--- src/rtl/counter_ts_extender.sv ---
// Timestamp extender: widens an 8-bit counter with an overflow-driven high word,
// serves snapshots over valid/ready, and pulses on a compare match.
module counter_ts_extender #(
  parameter int unsigned CNT_WIDTH = 8,
  parameter int unsigned HI_WIDTH  = 16
) (
  input  logic                          clk,
  input  logic                          Reset,
  input  logic [CNT_WIDTH-1:0]          counter,
  input  logic                          OV,
  input  logic                          CLR,
  input  logic                          snap_req,
  output logic                          ts_valid,
  input  logic                          ts_ready,
  output logic [HI_WIDTH+CNT_WIDTH-1:0] ts_data,
  output logic                          snap_drop,
  output logic                          hi_wrap,
  input  logic                          cmp_en,
  input  logic [HI_WIDTH+CNT_WIDTH-1:0] cmp_value,
  output logic                          cmp_hit
);

  localparam int unsigned TS_W = HI_WIDTH + CNT_WIDTH;

  localparam logic [1:0] IDLE       = 2'd0;
  localparam logic [1:0] VALID      = 2'd1;
  localparam logic [1:0] VALID_PEND = 2'd2;

  logic [HI_WIDTH-1:0] hi;
  logic [HI_WIDTH-1:0] hi_live;
  logic [TS_W-1:0]     ts_live;
  logic                ov_d;
  logic                ov_rise;
  logic                match;
  logic                match_d;

  logic [1:0]          state;
  logic [1:0]          state_nxt;
  logic                valid_nxt;
  logic                pending;
  logic                pending_nxt;
  logic                capture;
  logic                drop_nxt;

  assign ov_rise = OV & ~ov_d;

  // Live timestamp: pre-apply this cycle's overflow so a just-wrapped counter reads correctly
  always_comb begin
    hi_live = CLR ? '0 : hi + HI_WIDTH'(ov_rise);
    ts_live = {hi_live, counter};
  end

  // High word, overflow edge detector and sticky wrap flag; CLR dominates
  always_ff @(posedge clk or negedge Reset) begin
    if (!Reset) begin
      hi      <= '0;
      ov_d    <= 1'b0;
      hi_wrap <= 1'b0;
    end else if (CLR) begin
      hi      <= '0;
      ov_d    <= 1'b0;
      hi_wrap <= 1'b0;
    end else begin
      ov_d <= OV;
      if (ov_rise) begin
        hi <= hi + HI_WIDTH'(1);
        if (hi == '1) hi_wrap <= 1'b1;
      end
    end
  end

  // Snapshot handshake next-state logic with a one-deep pending request
  always_comb begin
    state_nxt   = state;
    valid_nxt   = ts_valid;
    pending_nxt = pending;
    capture     = 1'b0;
    drop_nxt    = 1'b0;
    case (state)
      IDLE: begin
        if (snap_req) begin
          capture   = 1'b1;
          valid_nxt = 1'b1;
          state_nxt = VALID;
        end
      end
      VALID: begin
        if (ts_ready) begin
          if (snap_req) begin
            capture = 1'b1;
          end else begin
            valid_nxt = 1'b0;
            state_nxt = IDLE;
          end
        end else if (snap_req) begin
          pending_nxt = 1'b1;
          state_nxt   = VALID_PEND;
        end
      end
      VALID_PEND: begin
        // Pending slot is full, so any new request here is discarded
        drop_nxt = snap_req;
        if (ts_ready) begin
          capture     = 1'b1;
          pending_nxt = 1'b0;
          state_nxt   = VALID;
        end
      end
      default: begin
        state_nxt   = IDLE;
        valid_nxt   = 1'b0;
        pending_nxt = 1'b0;
      end
    endcase
  end

  // Snapshot FSM state and registered handshake outputs
  always_ff @(posedge clk or negedge Reset) begin
    if (!Reset) begin
      state     <= IDLE;
      ts_valid  <= 1'b0;
      pending   <= 1'b0;
      snap_drop <= 1'b0;
      ts_data   <= '0;
    end else begin
      state     <= state_nxt;
      ts_valid  <= valid_nxt;
      pending   <= pending_nxt;
      snap_drop <= drop_nxt;
      if (capture) ts_data <= ts_live;
    end
  end

  assign match = cmp_en & (ts_live == cmp_value);

  // Compare pulse on the rising edge of a match only
  always_ff @(posedge clk or negedge Reset) begin
    if (!Reset) begin
      match_d <= 1'b0;
      cmp_hit <= 1'b0;
    end else begin
      match_d <= match;
      cmp_hit <= match & ~match_d;
    end
  end

endmodule

--- config.mk ---
export PLATFORM = ihp-sg13g2
export DESIGN_NAME = counter_ts_extender
export DESIGN_NICKNAME = d
export VERILOG_FILES = /design/src/rtl/counter_ts_extender.sv
export SDC_FILE = /design/constraint.sdc
export NUM_CORES = 1
export LEC_CHECK = 0
export BUFFER_PORTS_ARGS = -buffer_cell sg13g2_buf_2
export CAP_MARGIN = 20
export CORE_ASPECT_RATIO = 0.6
export CORE_MARGIN = 20
export CORE_UTILIZATION = 30
export CTS_BUF_LIST = sg13g2_buf_8
export CTS_CLUSTER_SIZE = 4
export DETAILED_ROUTE_END_ITERATION = 16
export PLACE_DENSITY_LB_ADDON = 0.15
export SYNTH_ARGS = -nofsm -noshare
export SYNTH_HDL_FRONTEND = slang
export SYNTH_SLANG_ARGS = --single-unit
--- constraint.sdc ---
create_clock -name clk -period 2.3 [get_ports clk]
set_input_delay 0 -clock clk [delete_from_list [all_inputs] [get_ports clk]]
set_output_delay 0 -clock clk [all_outputs]
set_load 0.05 [all_outputs]
======== After elaboration in Yosys (flattened, before gate mapping) ========
Cells that the tools add are included.
W data, S select, Z words.
storage, ports and cells
  flip-flop bits (word level) ............. 48
  bits in latches ......................... 0
  RAM bits ................................ 0
  memory bits (read-only) ................. 0
  bits of input ports ..................... 39
  output and inout port bits .............. 28
  memories kept ........................... 0
cells by class
  add/sub/neg operators ................... 2
  multiply operators ...................... 0
  divide/modulo/power cells ............... 0
  magnitude comparators ................... 0
  equality and inequality tests ........... 10
  shifts and indexed selects .............. 0
  muxes and demuxes ....................... 22
  bitwise gates (word level) .............. 6
  reductions and logical operators ........ 6
operators with widths
  operator                 count
  $mux W16                 3
  $eq A24 B24 Y1           1
  $add A16 B1 Y16          1
  $add A16 B1 Y16 const B  1
  $eq A16 B16 Y1 const B   1
  $mux W1                  11
  $mux W2                  5
  $ne A2 B2 Y1 const B     4
  $reduce_and A4 Y1        2
  $ne A3 B3 Y1 const B     2
  $pmux W1 S3              2
  $pmux W2 S3              1
  $reduce_bool A2 Y1       2
  $and A1 B1 Y1            3
  $not A1 Y1               3
  $eq A2 B1 Y1 const B     1
  $eq A2 B2 Y1 const B     1
  $logic_not A2 Y1         1
  $reduce_and A2 Y1        1

======== Longest topological paths before layout ========
Gate-level depths: netlist of the first run.
  word-level depth ........................ 7
  mapped depth ............................ 9

======== Worst setup path before layout of the first run ========
No wires, ideal clock.
  path type ............................... register -> register
  from .................................... reg hi[3]
  to ...................................... reg cmp_hit
  library setup time ...................... 120 ps
  data arrival time ....................... 1450 ps
  slack ................................... 730 ps
  cell stages (with the launch flop) ...... 8
  buffers on the path ..................... 0
  cell sequence ........................... dfrbpq_1 > nand3_1 > nor4_2 > nand4_1 > a21oi_2 > xnor2_1 > and4_1 > and4_1
on the way
  cells in the longest elaborated chain, start to end .. 5
RTL lines
  element                 RTL line  RTL
  start, declared         29        logic [HI_WIDTH-1:0] hi;
  start signal, assigned  66        hi <= hi + HI_WIDTH'(1);
  $add A16 B1 Y16         49        hi_live = CLR ? '0 : hi + HI_WIDTH'(ov_rise);
  $mux W16                49
  $eq A24 B24 Y1          134       assign match = cmp_en & (ts_live == cmp_value);
  $and A1 B1 Y1           134
  $and A1 B1 Y1           143       cmp_hit <= match & ~match_d;
  end signal, assigned    143
  end, declared           20        output logic cmp_hit
Every way passes these cells.
A chain may end at the register's enable or synchronous reset.

======== Final worst setup path of the first run ========
Ends and elaborated chain as after synthesis.

==> Implementation_results.wiki, run 1 <==
{| class="wikitable"
! Metric !! Value
|-
| Synth top cells by count || dfrbpq_1 (48), mux2_1 (26), xnor2_1 (22)
|-
| Critical path startpoint category || register
|-
| Number of failing hold endpoints at the final stage || 0
|-
| Post-CTS setup buffer count || 0
|-
| Leftover overflow at the end of global routing || 0
|-
| Switching pwr || 408 uW
|-
| Flip-flop and latch count after synthesis || 48
|-
| Initial cell density of the core || 31.3%
|-
| Internal portion of total power || 1.61 mW
|-
| Setup slack after placement || 0.444 ns
|-
| Clock transition at the registers of the reported paths || 0.03 ns
|-
| Peak supply drop || 7.42 mV
|-
| Overall global routing resource usage || 4.95%
|-
| Area added between synthesis and finish || 18.4%
|-
| Worst setup path class || register to register
|-
| Synthesized netlist net count || 317
|-
| Yosys warnings || 1
|-
| Per-cell routed wire length || 28.4 um
|-
| CTS tree || built
|-
| Number of primary I/O pins || 67
|-
| Largest net degree at the start of global routing || 9
|-
| Maximum fanout count along the critical path || 7
|-
| CTS Root Cell || buf_8
|-
| Prevailing post-synth register cell || dfrbpq_1
|-
| Number of distinct library cell variants in the gate-level netlist after synthesis || 31
|-
| Number of search-and-repair iterations in the first detailed-routing pass || 4
|-
| Required time reported for the critical path endpoint || 2.35 ns
|-
| Top cells by area in the synthesized netlist || dfrbpq_1 (49%), mux2_1 (9.7%), xnor2_1 (6.6%), o21ai_1 (3.2%), nor2_1 (3.1%)
|-
| Switching Fraction || 20.2%
|-
| Top-area cell type share of the netlist area || 48.6%
|-
| Worst reg2reg path startpoint || hi[3]
|-
| Tightest slew margin relative to the limit || 79.3%
|-
| Horiz. Die Dim || 204 um
|-
| Synthesized instance count || 278
|-
| Setup repair after global routing missed its margin || no
|-
| Remaining DRCs || 0
|-
| Worst slew pin tran || 0.518 ns
|-
| Via density per instance || 6.11
|-
| Routed vias || 2,224
|-
| Global-route wire length before repair || 15.9 mm
|-
| Ordered cell list for the critical path || nand3_1 -> nor3_1 -> buf_1 -> o21ai_1 -> nand4_1 -> nand4_1 -> nor4_1 -> and4_1
|-
| Final worst path period need || 1.88 ns
|-
| Count of buffers inserted at the top-level ports || 66
|-
| Std-Cell Rows || 25
|-
| Highest Clock Rate || 0.531 GHz
|-
| Ant diodes || 0
|-
| Crit path largest cell delay || 0.34 ns
|-
| Sequential Power Share || 60.4%
|-
| Number of max-fanout violations in the final report || 0
|-
| Ratio of final minimum period to clock period || 81.9%
|-
| Leakage || 634 nW
|-
| Fraction of layout cells with a size suffix above 1 || 22.0%
|-
| Critical Path AT || 1.94 ns
|-
| HPWL after detailed placement || 8.45 mm
|-
| Maximum capacitance violations || 0
|-
| Final non-filler cell area || 0.00573 mm2
|-
| CTS Sinks || 48
|-
| Insertion delay to the later sink of the worst-skew pair || 0.17 ns
|-
| Well tap count || 0
|-
| Average footprint of a synthesized cell || 17.4 um2
|-
| Final setup slack of the worst path || 0.417 ns
|-
| Area enclosed by the die boundary || 0.0282 mm2
|-
| Max Root-Sink Buffers || 2
|-
| Hold path startpoint || CLR
|-
| Comb power frac || 15.0%
|-
| Starting DRC count in detailed routing || 119
|-
| Sequential fraction of the synthesis area || 48.6%
|-
| Most area-hungry cell type in the Yosys netlist || dfrbpq_1
|-
| Synthesized area || 0.00484 mm2
|-
| Final TNS setup || 0 ns
|-
| Library cell contributing the largest single delay on the critical path || nor3_1
|-
| Power density relative to cell area || 353 mW/mm2
|-
| RD Place Congestion || 0.524
|-
| Slack of the worst reg-to-reg path || 0.42 ns
|-
| Clock Skews || 0.00299 ns
|-
| Depth of the CTS H-tree || 3
|-
| TritonCTS Buffers || 9
|-
| Area after detailed placement || 0.00548 mm2
|-
| Y dimension of the die || 138 um
|-
| Number of setup violations in the final report || 0
|-
| Timing startpoint of the critical path || hi[3]
|-
| Outcome || finished, final reports clean
|-
| Core region area || 0.0155 mm2
|-
| Clock Power Share || 24.6%
|-
| Crit end category || register
|-
| Layout net count || 405
|-
| Final number of max-transition violations || 0
|-
| Vias in the first global route || 2,533
|-
| Crit path top cell by count || nand4_1
|-
| Most numerous cell in the Yosys netlist || dfrbpq_1
|-
| Util after Layout || 37.0%
|-
| Final antenna-violating net count || 0
|-
| Sum of routed wire length over all layers || 10.3 mm
|-
| Min-Delay Path Class || input pin to register
|-
| Initial antenna violation count || 0
|-
| Final Power || 2.02 mW
|}
cell families (layout without fill, tap and decap cells):
kind of cell | count (synthesis) | after routing | share of synthesized area (%)
and+or+nand+nor | 107 | 107 | 20.7
DFF | 48 | 48 | 48.6
AOI/OAI and AO/OA | 45 | 45 | 9.26
muxes | 27 | 27 | 10.2
buffers and inverters | 26 | 112 | 3.82
xor gates and xnor gates | 25 | 25 | 7.50
stage by stage:
step           hold WS [ns]  std cells
6_report             0.0129        364
5_1_grt             0.00365        364
4_1_cts             0.00375        364
3_5_place_dp          0.165        353
3_3_place_gp          0.156        353
2_1_floorplan        0.0559        278
final timing paths:
kind,endpoint,depth (start not counted)
setup / recovery,cmp_hit,8
hold / removal,hi_wrap,2
setup reg to reg,cmp_hit,8
hold reg to reg,hi_wrap,2
max in group asynchronous,ts_data[19],4
min in group asynchronous,ts_valid,1
layer usage:
layer,GRT usage [%],vias up,wire length [um],part of all wire (%)
Metal1,-,1188,-,-
Metal2,9.54,1024,4550,44
Metal3,10.1,12,5760,56
Metal4,0,0,30,0.29
Metal5,0,-,0,0
what timing repair did:
action	4_1_cts	5_1_grt
hold endpoints to repair	2	0
resized for setup	0	0
hold buffers	2	0
setup endpoints to repair	0	0
power groups by stage:
stage               Combinational (mW)  Sequential [mW]  Clock (mW)
floorplan                        0.115             1.31           0
global placement                 0.308             1.23           0
detailed placement               0.306             1.23           0
CTS                              0.309             1.22       0.510
global route                     0.325             1.23       0.536
finish                           0.303             1.22       0.497
registers in the layout, indices dropped and copies added (netlist names):
name and count:
ov_d 1, hi_wrap 1, snap_drop 1, hi 16, cmp_hit 1, state 2, match_d 1, ts_valid 1
ts_data 24
final cells by class:
type / count / area [um2]
clock buffers: 9 / 212
fillers: 989 / 9740
inverters: 14 / 76.2
multi-input cells: 204 / 2300
flip-flops and latches: 48 / 2350
repair buffers: 89 / 786
cell usage in the layout, fill, tap and decap left out:
cell type | synthesis | routed
a21o_1 | 3 | 3
a21oi_1 | 15 | 15
a21oi_2 | 1 | 1
a221oi_1 | 2 | 2
a22oi_1 | 7 | 7
and2_1 | 6 | 6
and3_1 | 2 | 2
and4_1 | 5 | 5
buf_1 | 8 | 20
buf_2 | 3 | 67
buf_8 | 1 | 9
dfrbpq_1 | 48 | 48
dlygate4sd3_1 | 0 | 2
inv_1 | 14 | 14
mux2_1 | 26 | 26
mux2_2 | 1 | 1
nand2_1 | 16 | 16
nand2b_1 | 7 | 7
nand3_1 | 11 | 11
nand3b_1 | 3 | 3
nand4_1 | 10 | 10
nor2_1 | 21 | 21
nor2b_1 | 7 | 7
nor3_1 | 9 | 9
nor4_1 | 5 | 5
nor4_2 | 1 | 1
o21ai_1 | 17 | 17
or2_1 | 2 | 2
or3_2 | 1 | 1
or4_1 | 1 | 1
xnor2_1 | 22 | 22
xor2_1 | 3 | 3
critical path, delay by kind of cell (launching register included):
kind,cells,cell delay (ns)
compound gates,1,0.08
buf+inv,1,0.24
flops,1,0.24
simple gates,6,1.20
No activity file was read; power rests on OpenSTA's default activity.
==> run 2: changes to the inputs <==
- ABC_AREA: default -> 1
- clock period: 2.3 -> 1.55 ns (I/O delays scaled with it)
==> Implementation_results.wiki, run 2 <==
{| class="wikitable"
! Metric !! Value
|-
| Fraction of layout cells with a size suffix above 1 || 29.5% (+7.5 points)
|-
| Worst slew pin tran || 0.244 ns (-0.275 ns)
|-
| Maximum capacitance violations || 0 (unchanged)
|-
| Number of setup violations in the final report || 0 (unchanged)
|-
| Top library cells by usage in the layout, fill and taps aside || buf_2 (69), nand2_1 (51), nor2_1 (47)
|-
| Clock Skews || 0.00278 ns (-0.000216 ns)
|-
| Critical path startpoint category || register
|-
| Depth of the CTS H-tree || 3 (unchanged)
|-
| Insertion delay to the later sink of the worst-skew pair || 0.17 ns (about the same)
|-
| Final number of max-transition violations || 0 (unchanged)
|-
| Average footprint of a synthesized cell || 14.5 um2 (-17%)
|-
| Std-Cell Rows || 24 (-4.0%)
|-
| Flip-flop count of the largest register, all copies and words added || 24 (unchanged)
|-
| Final worst path period need || 1.47 ns (-0.411 ns)
|-
| Prevailing post-synth register cell || dfrbpq_1
|-
| RD Place Congestion || 0.510 (-2.7%)
|-
| Layout net count || 462 (+14%)
|-
| Tightest slew margin relative to the limit || 90.3% (+11 points)
|-
| Max Root-Sink Buffers || 2 (unchanged)
|-
| Min-Delay Path Class || input pin to register
|-
| Yosys warnings || 1 (unchanged)
|-
| Global-route wire length before repair || 15.0 mm (-5.6%)
|-
| Metal2 wire length || 4.70 mm (+3.2%)
|-
| Per-cell routed wire length || 23.7 um (-17%)
|-
| Via density per instance || 5.23 (-14%)
|-
| Largest register by flop count || ts_data
|-
| Area after detailed placement || 0.00536 mm2 (-2.3%)
|-
| Number of primary I/O pins || 67 (unchanged)
|-
| Most area-hungry cell type in the Yosys netlist || dfrbpq_1
|-
| Final non-filler cell area || 0.00572 mm2 (about the same)
|-
| Sequential Power Share || 53.9% (-6.5 points)
|-
| Well tap count || 0 (unchanged)
|-
| Leakage || 575 nW (-9.3%)
|-
| Metal4 WL || 50 um (+67%)
|-
| Final antenna-violating net count || 0 (unchanged)
|-
| Initial antenna violation count || 0 (unchanged)
|-
| Clock transition at the registers of the reported paths || 0.03 ns (about the same)
|-
| Sum of routed wire length over all layers || 9.96 mm (-3.7%)
|-
| TritonCTS Buffers || 9 (unchanged)
|-
| Synthesized area || 0.00465 mm2 (-4.0%)
|-
| Outcome || finished, final reports clean
|-
| Most numerous cell in the Yosys netlist || nand2_1
|-
| Number of search-and-repair iterations in the first detailed-routing pass || 4 (unchanged)
|-
| WP buf/inv || 3 (+2)
|-
| Horiz. Die Dim || 201 um (-1.6%)
|-
| Comb power frac || 28.1% (+13 points)
|-
| Sequential fraction of the synthesis area || 50.6% (+2.0 points)
|-
| Internal portion of total power || 2.88 mW (+78%)
|-
| Initial cell density of the core || 31.9% (+0.66 points)
|-
| Peak supply drop || 6.50 mV (-12%)
|-
| Core region area || 0.0145 mm2 (-6.0%)
|-
| Remaining DRCs || 0 (unchanged)
|-
| Worst setup path class || register to register
|-
| Ant diodes || 0 (unchanged)
|-
| Ordered cell list for the critical path || inv_2 -> nand2_2 -> nor2_2 -> buf_1 -> buf_1 -> nor2_2 -> nand3_1 -> nand2_1 -> nor3_1 -> nand3_1 -> nor2_2 -> nand3_1 -> nor2_1
|-
| Final Power || 4.05 mW (+100%)
|-
| Synth top cells by count || nand2_1 (57), nor2_1 (49), dfrbpq_1 (48)
|-
| Clock Power Share || 18.1% (-6.5 points)
|-
| Area added between synthesis and finish || 23.2%
|-
| Maximum fanout count along the critical path || 5 (-2)
|-
| Largest net degree at the start of global routing || 9 (unchanged)
|-
| Critical path's top delay family || simple AND/OR/NAND/NOR gates
|-
| Critical Path AT || 1.52 ns (-0.42 ns)
|-
| Top cells by area in the synthesized netlist || dfrbpq_1 (51%), nand2_1 (8.9%), nor2_1 (7.7%), inv_1 (4.9%), nand3_1 (3.9%)
|-
| Ratio of final minimum period to clock period || 95.0% (+13 points)
|-
| Crit path largest cell delay || 0.19 ns (-0.15 ns)
|-
| Synthesized netlist net count || 360 (+14%)
|-
| Routed vias || 2,201 (-1.0%)
|-
| Highest Clock Rate || 0.679 GHz (+28%)
|-
| Flip-flop and latch count after synthesis || 48 (unchanged)
|-
| Registers with the highest flip-flop counts || ts_data: 24 flops, hi: 16 flops, state: 2 flops
|-
| Most frequent standard cell in the layout excluding fill and tap cells || buf_2
|-
| Number of max-fanout violations in the final report || 0 (unchanged)
|-
| Crit end category || register
|-
| Final TNS setup || 0 ns (unchanged)
|-
| Area enclosed by the die boundary || 0.0274 mm2 (-3.0%)
|-
| Required time reported for the critical path endpoint || 1.60 ns (-0.75 ns)
|-
| Synthesized instance count || 321 (+15%)
|-
| Vias in the first global route || 2,362 (-6.8%)
|-
| Overall global routing resource usage || 5.05% (+0.11 points)
|-
| Leftover overflow at the end of global routing || 0 (unchanged)
|-
| CTS tree || built
|-
| Metal3 Routed Length || 5.21 mm (-9.5%)
|-
| CTS Sinks || 48 (unchanged)
|-
| Y dimension of the die || 136 um (-1.4%)
|-
| Number of failing hold endpoints at the final stage || 0 (unchanged)
|-
| Switching Fraction || 29.0% (+8.9 points)
|-
| CTS Root Cell || buf_8
|-
| Library cell contributing the largest single delay on the critical path || dfrbpq_1
|-
| Number of distinct library cell variants in the gate-level netlist after synthesis || 25 (-19%)
|-
| Top-area cell type share of the netlist area || 50.6% (+2.0 points)
|-
| Starting DRC count in detailed routing || 67 (-44%)
|-
| Count of buffers inserted at the top-level ports || 66 (unchanged)
|-
| HPWL after detailed placement || 8.18 mm (-3.2%)
|-
| Switching pwr || 1.18 mW (+190%)
|-
| Power density relative to cell area || 709 mW/mm2 (+100%)
|}
run 2: changes by cell type in the layout (fill, tap and decap cells not counted), sizes merged, moves of 3 or more:
cell	previous run	this run
nand2	16	70
buf	96	103
and4	5	0
inv	14	46
and2	6	1
nor3	9	6
xnor2	22	3
nor4	6	0
nand2b	7	12
nand4	10	2
nor2	21	56
nand3	11	20
a22oi	7	0
mux2	27	6
run 2: cell families (layout without fill, tap and decap cells):
| logic type | after synthesis | in the layout | share of synthesized area (%) |
|---|---|---|---|
| multiplexers | 6 | 6 | 2.34 |
| AND/OR/NAND/NOR | 176 | 176 | 31.9 |
| XOR/XNOR | 7 | 7 | 2.19 |
| flip-flops | 48 | 48 | 50.6 |
| AO/OA/AOI/OAI | 33 | 33 | 6.52 |
| buffers and inverters | 51 | 151 | 6.40 |
run 2: per-stage QoR:
stage / hold WS (ns) / cells / utilization, % / worst slack, ns
final: 0.0250 / 421 / 39.3 / 0.0780
after global routing: 0.00938 / 421 / 39.3 / -0.0173
after CTS: 0.0127 / 411 / 38.5 / 0.0100
after detailed placement: 0.173 / 400 / 36.8 / 0.0453
after global placement: 0.173 / 400 / 36.8 / 0.0488
after floorplan: 0.0845 / 321 / - / 0.340
run 2: layer usage:
layer	track usage (%)	vias up	share of wire, %
Metal4	0	0	0.50
Metal1	-	1241	-
Metal2	10.4	946	47
Metal5	0	-	0
Metal3	9.81	14	52
run 2: final cells by class:
cell class                      count  area [um2]
Fill cell                         949        8820
Sequential cell                    48        2360
Multi-Input combinational cell    222        2030
Timing Repair Buffer               96         862
Inverter                           46         258
Clock buffer                        9         212
run 2: final timing paths:
| path | from | to | slack, ns | depth (start not counted) |
|---|---|---|---|---|
| max | ov_d | match_d | 0.08 | 13 |
| min | counter[1] | ts_data[1] | 0.03 | 3 |
| max reg2reg | ov_d | match_d | 0.08 | 13 |
| min reg2reg | match_d | cmp_hit | 0.25 | 1 |
| max in group asynchronous | Reset | hi[11] | 1.03 | 3 |
| min in group asynchronous | Reset | ts_data[3] | 0.04 | 1 |
run 2: worst register-to-register path: stages, from the launching register on:
cell	delay, ns
dfrbpq_1	0.19
inv_2	0.03
nand2_2	0.08
nor2_2	0.14
buf_1	0.11
buf_1	0.08
nor2_2	0.04
nand3_1	0.04
nand2_1	0.06
nor3_1	0.11
nand3_1	0.13
nor2_2	0.09
nand3_1	0.16
nor2_1	0.09
run 2: power groups by stage:
stage | logic, mW | registers [mW] | clock network [mW]
final | 1.14 | 2.18 | 0.732
after global routing | 1.24 | 2.21 | 0.801
after CTS | 1.16 | 2.19 | 0.761
after detailed placement | 1.16 | 2.20 | 0
after global placement | 1.16 | 2.20 | 0
after floorplan | 0.315 | 2.63 | 0
run 2: repair_timing:
item                                    4_1_cts  5_1_grt
hold buffers                                  2        0
hold endpoints to repair                      2        0
gates resized for setup                       0       14
setup buffers                                 0       11
endpoints found under the setup margin        0        2
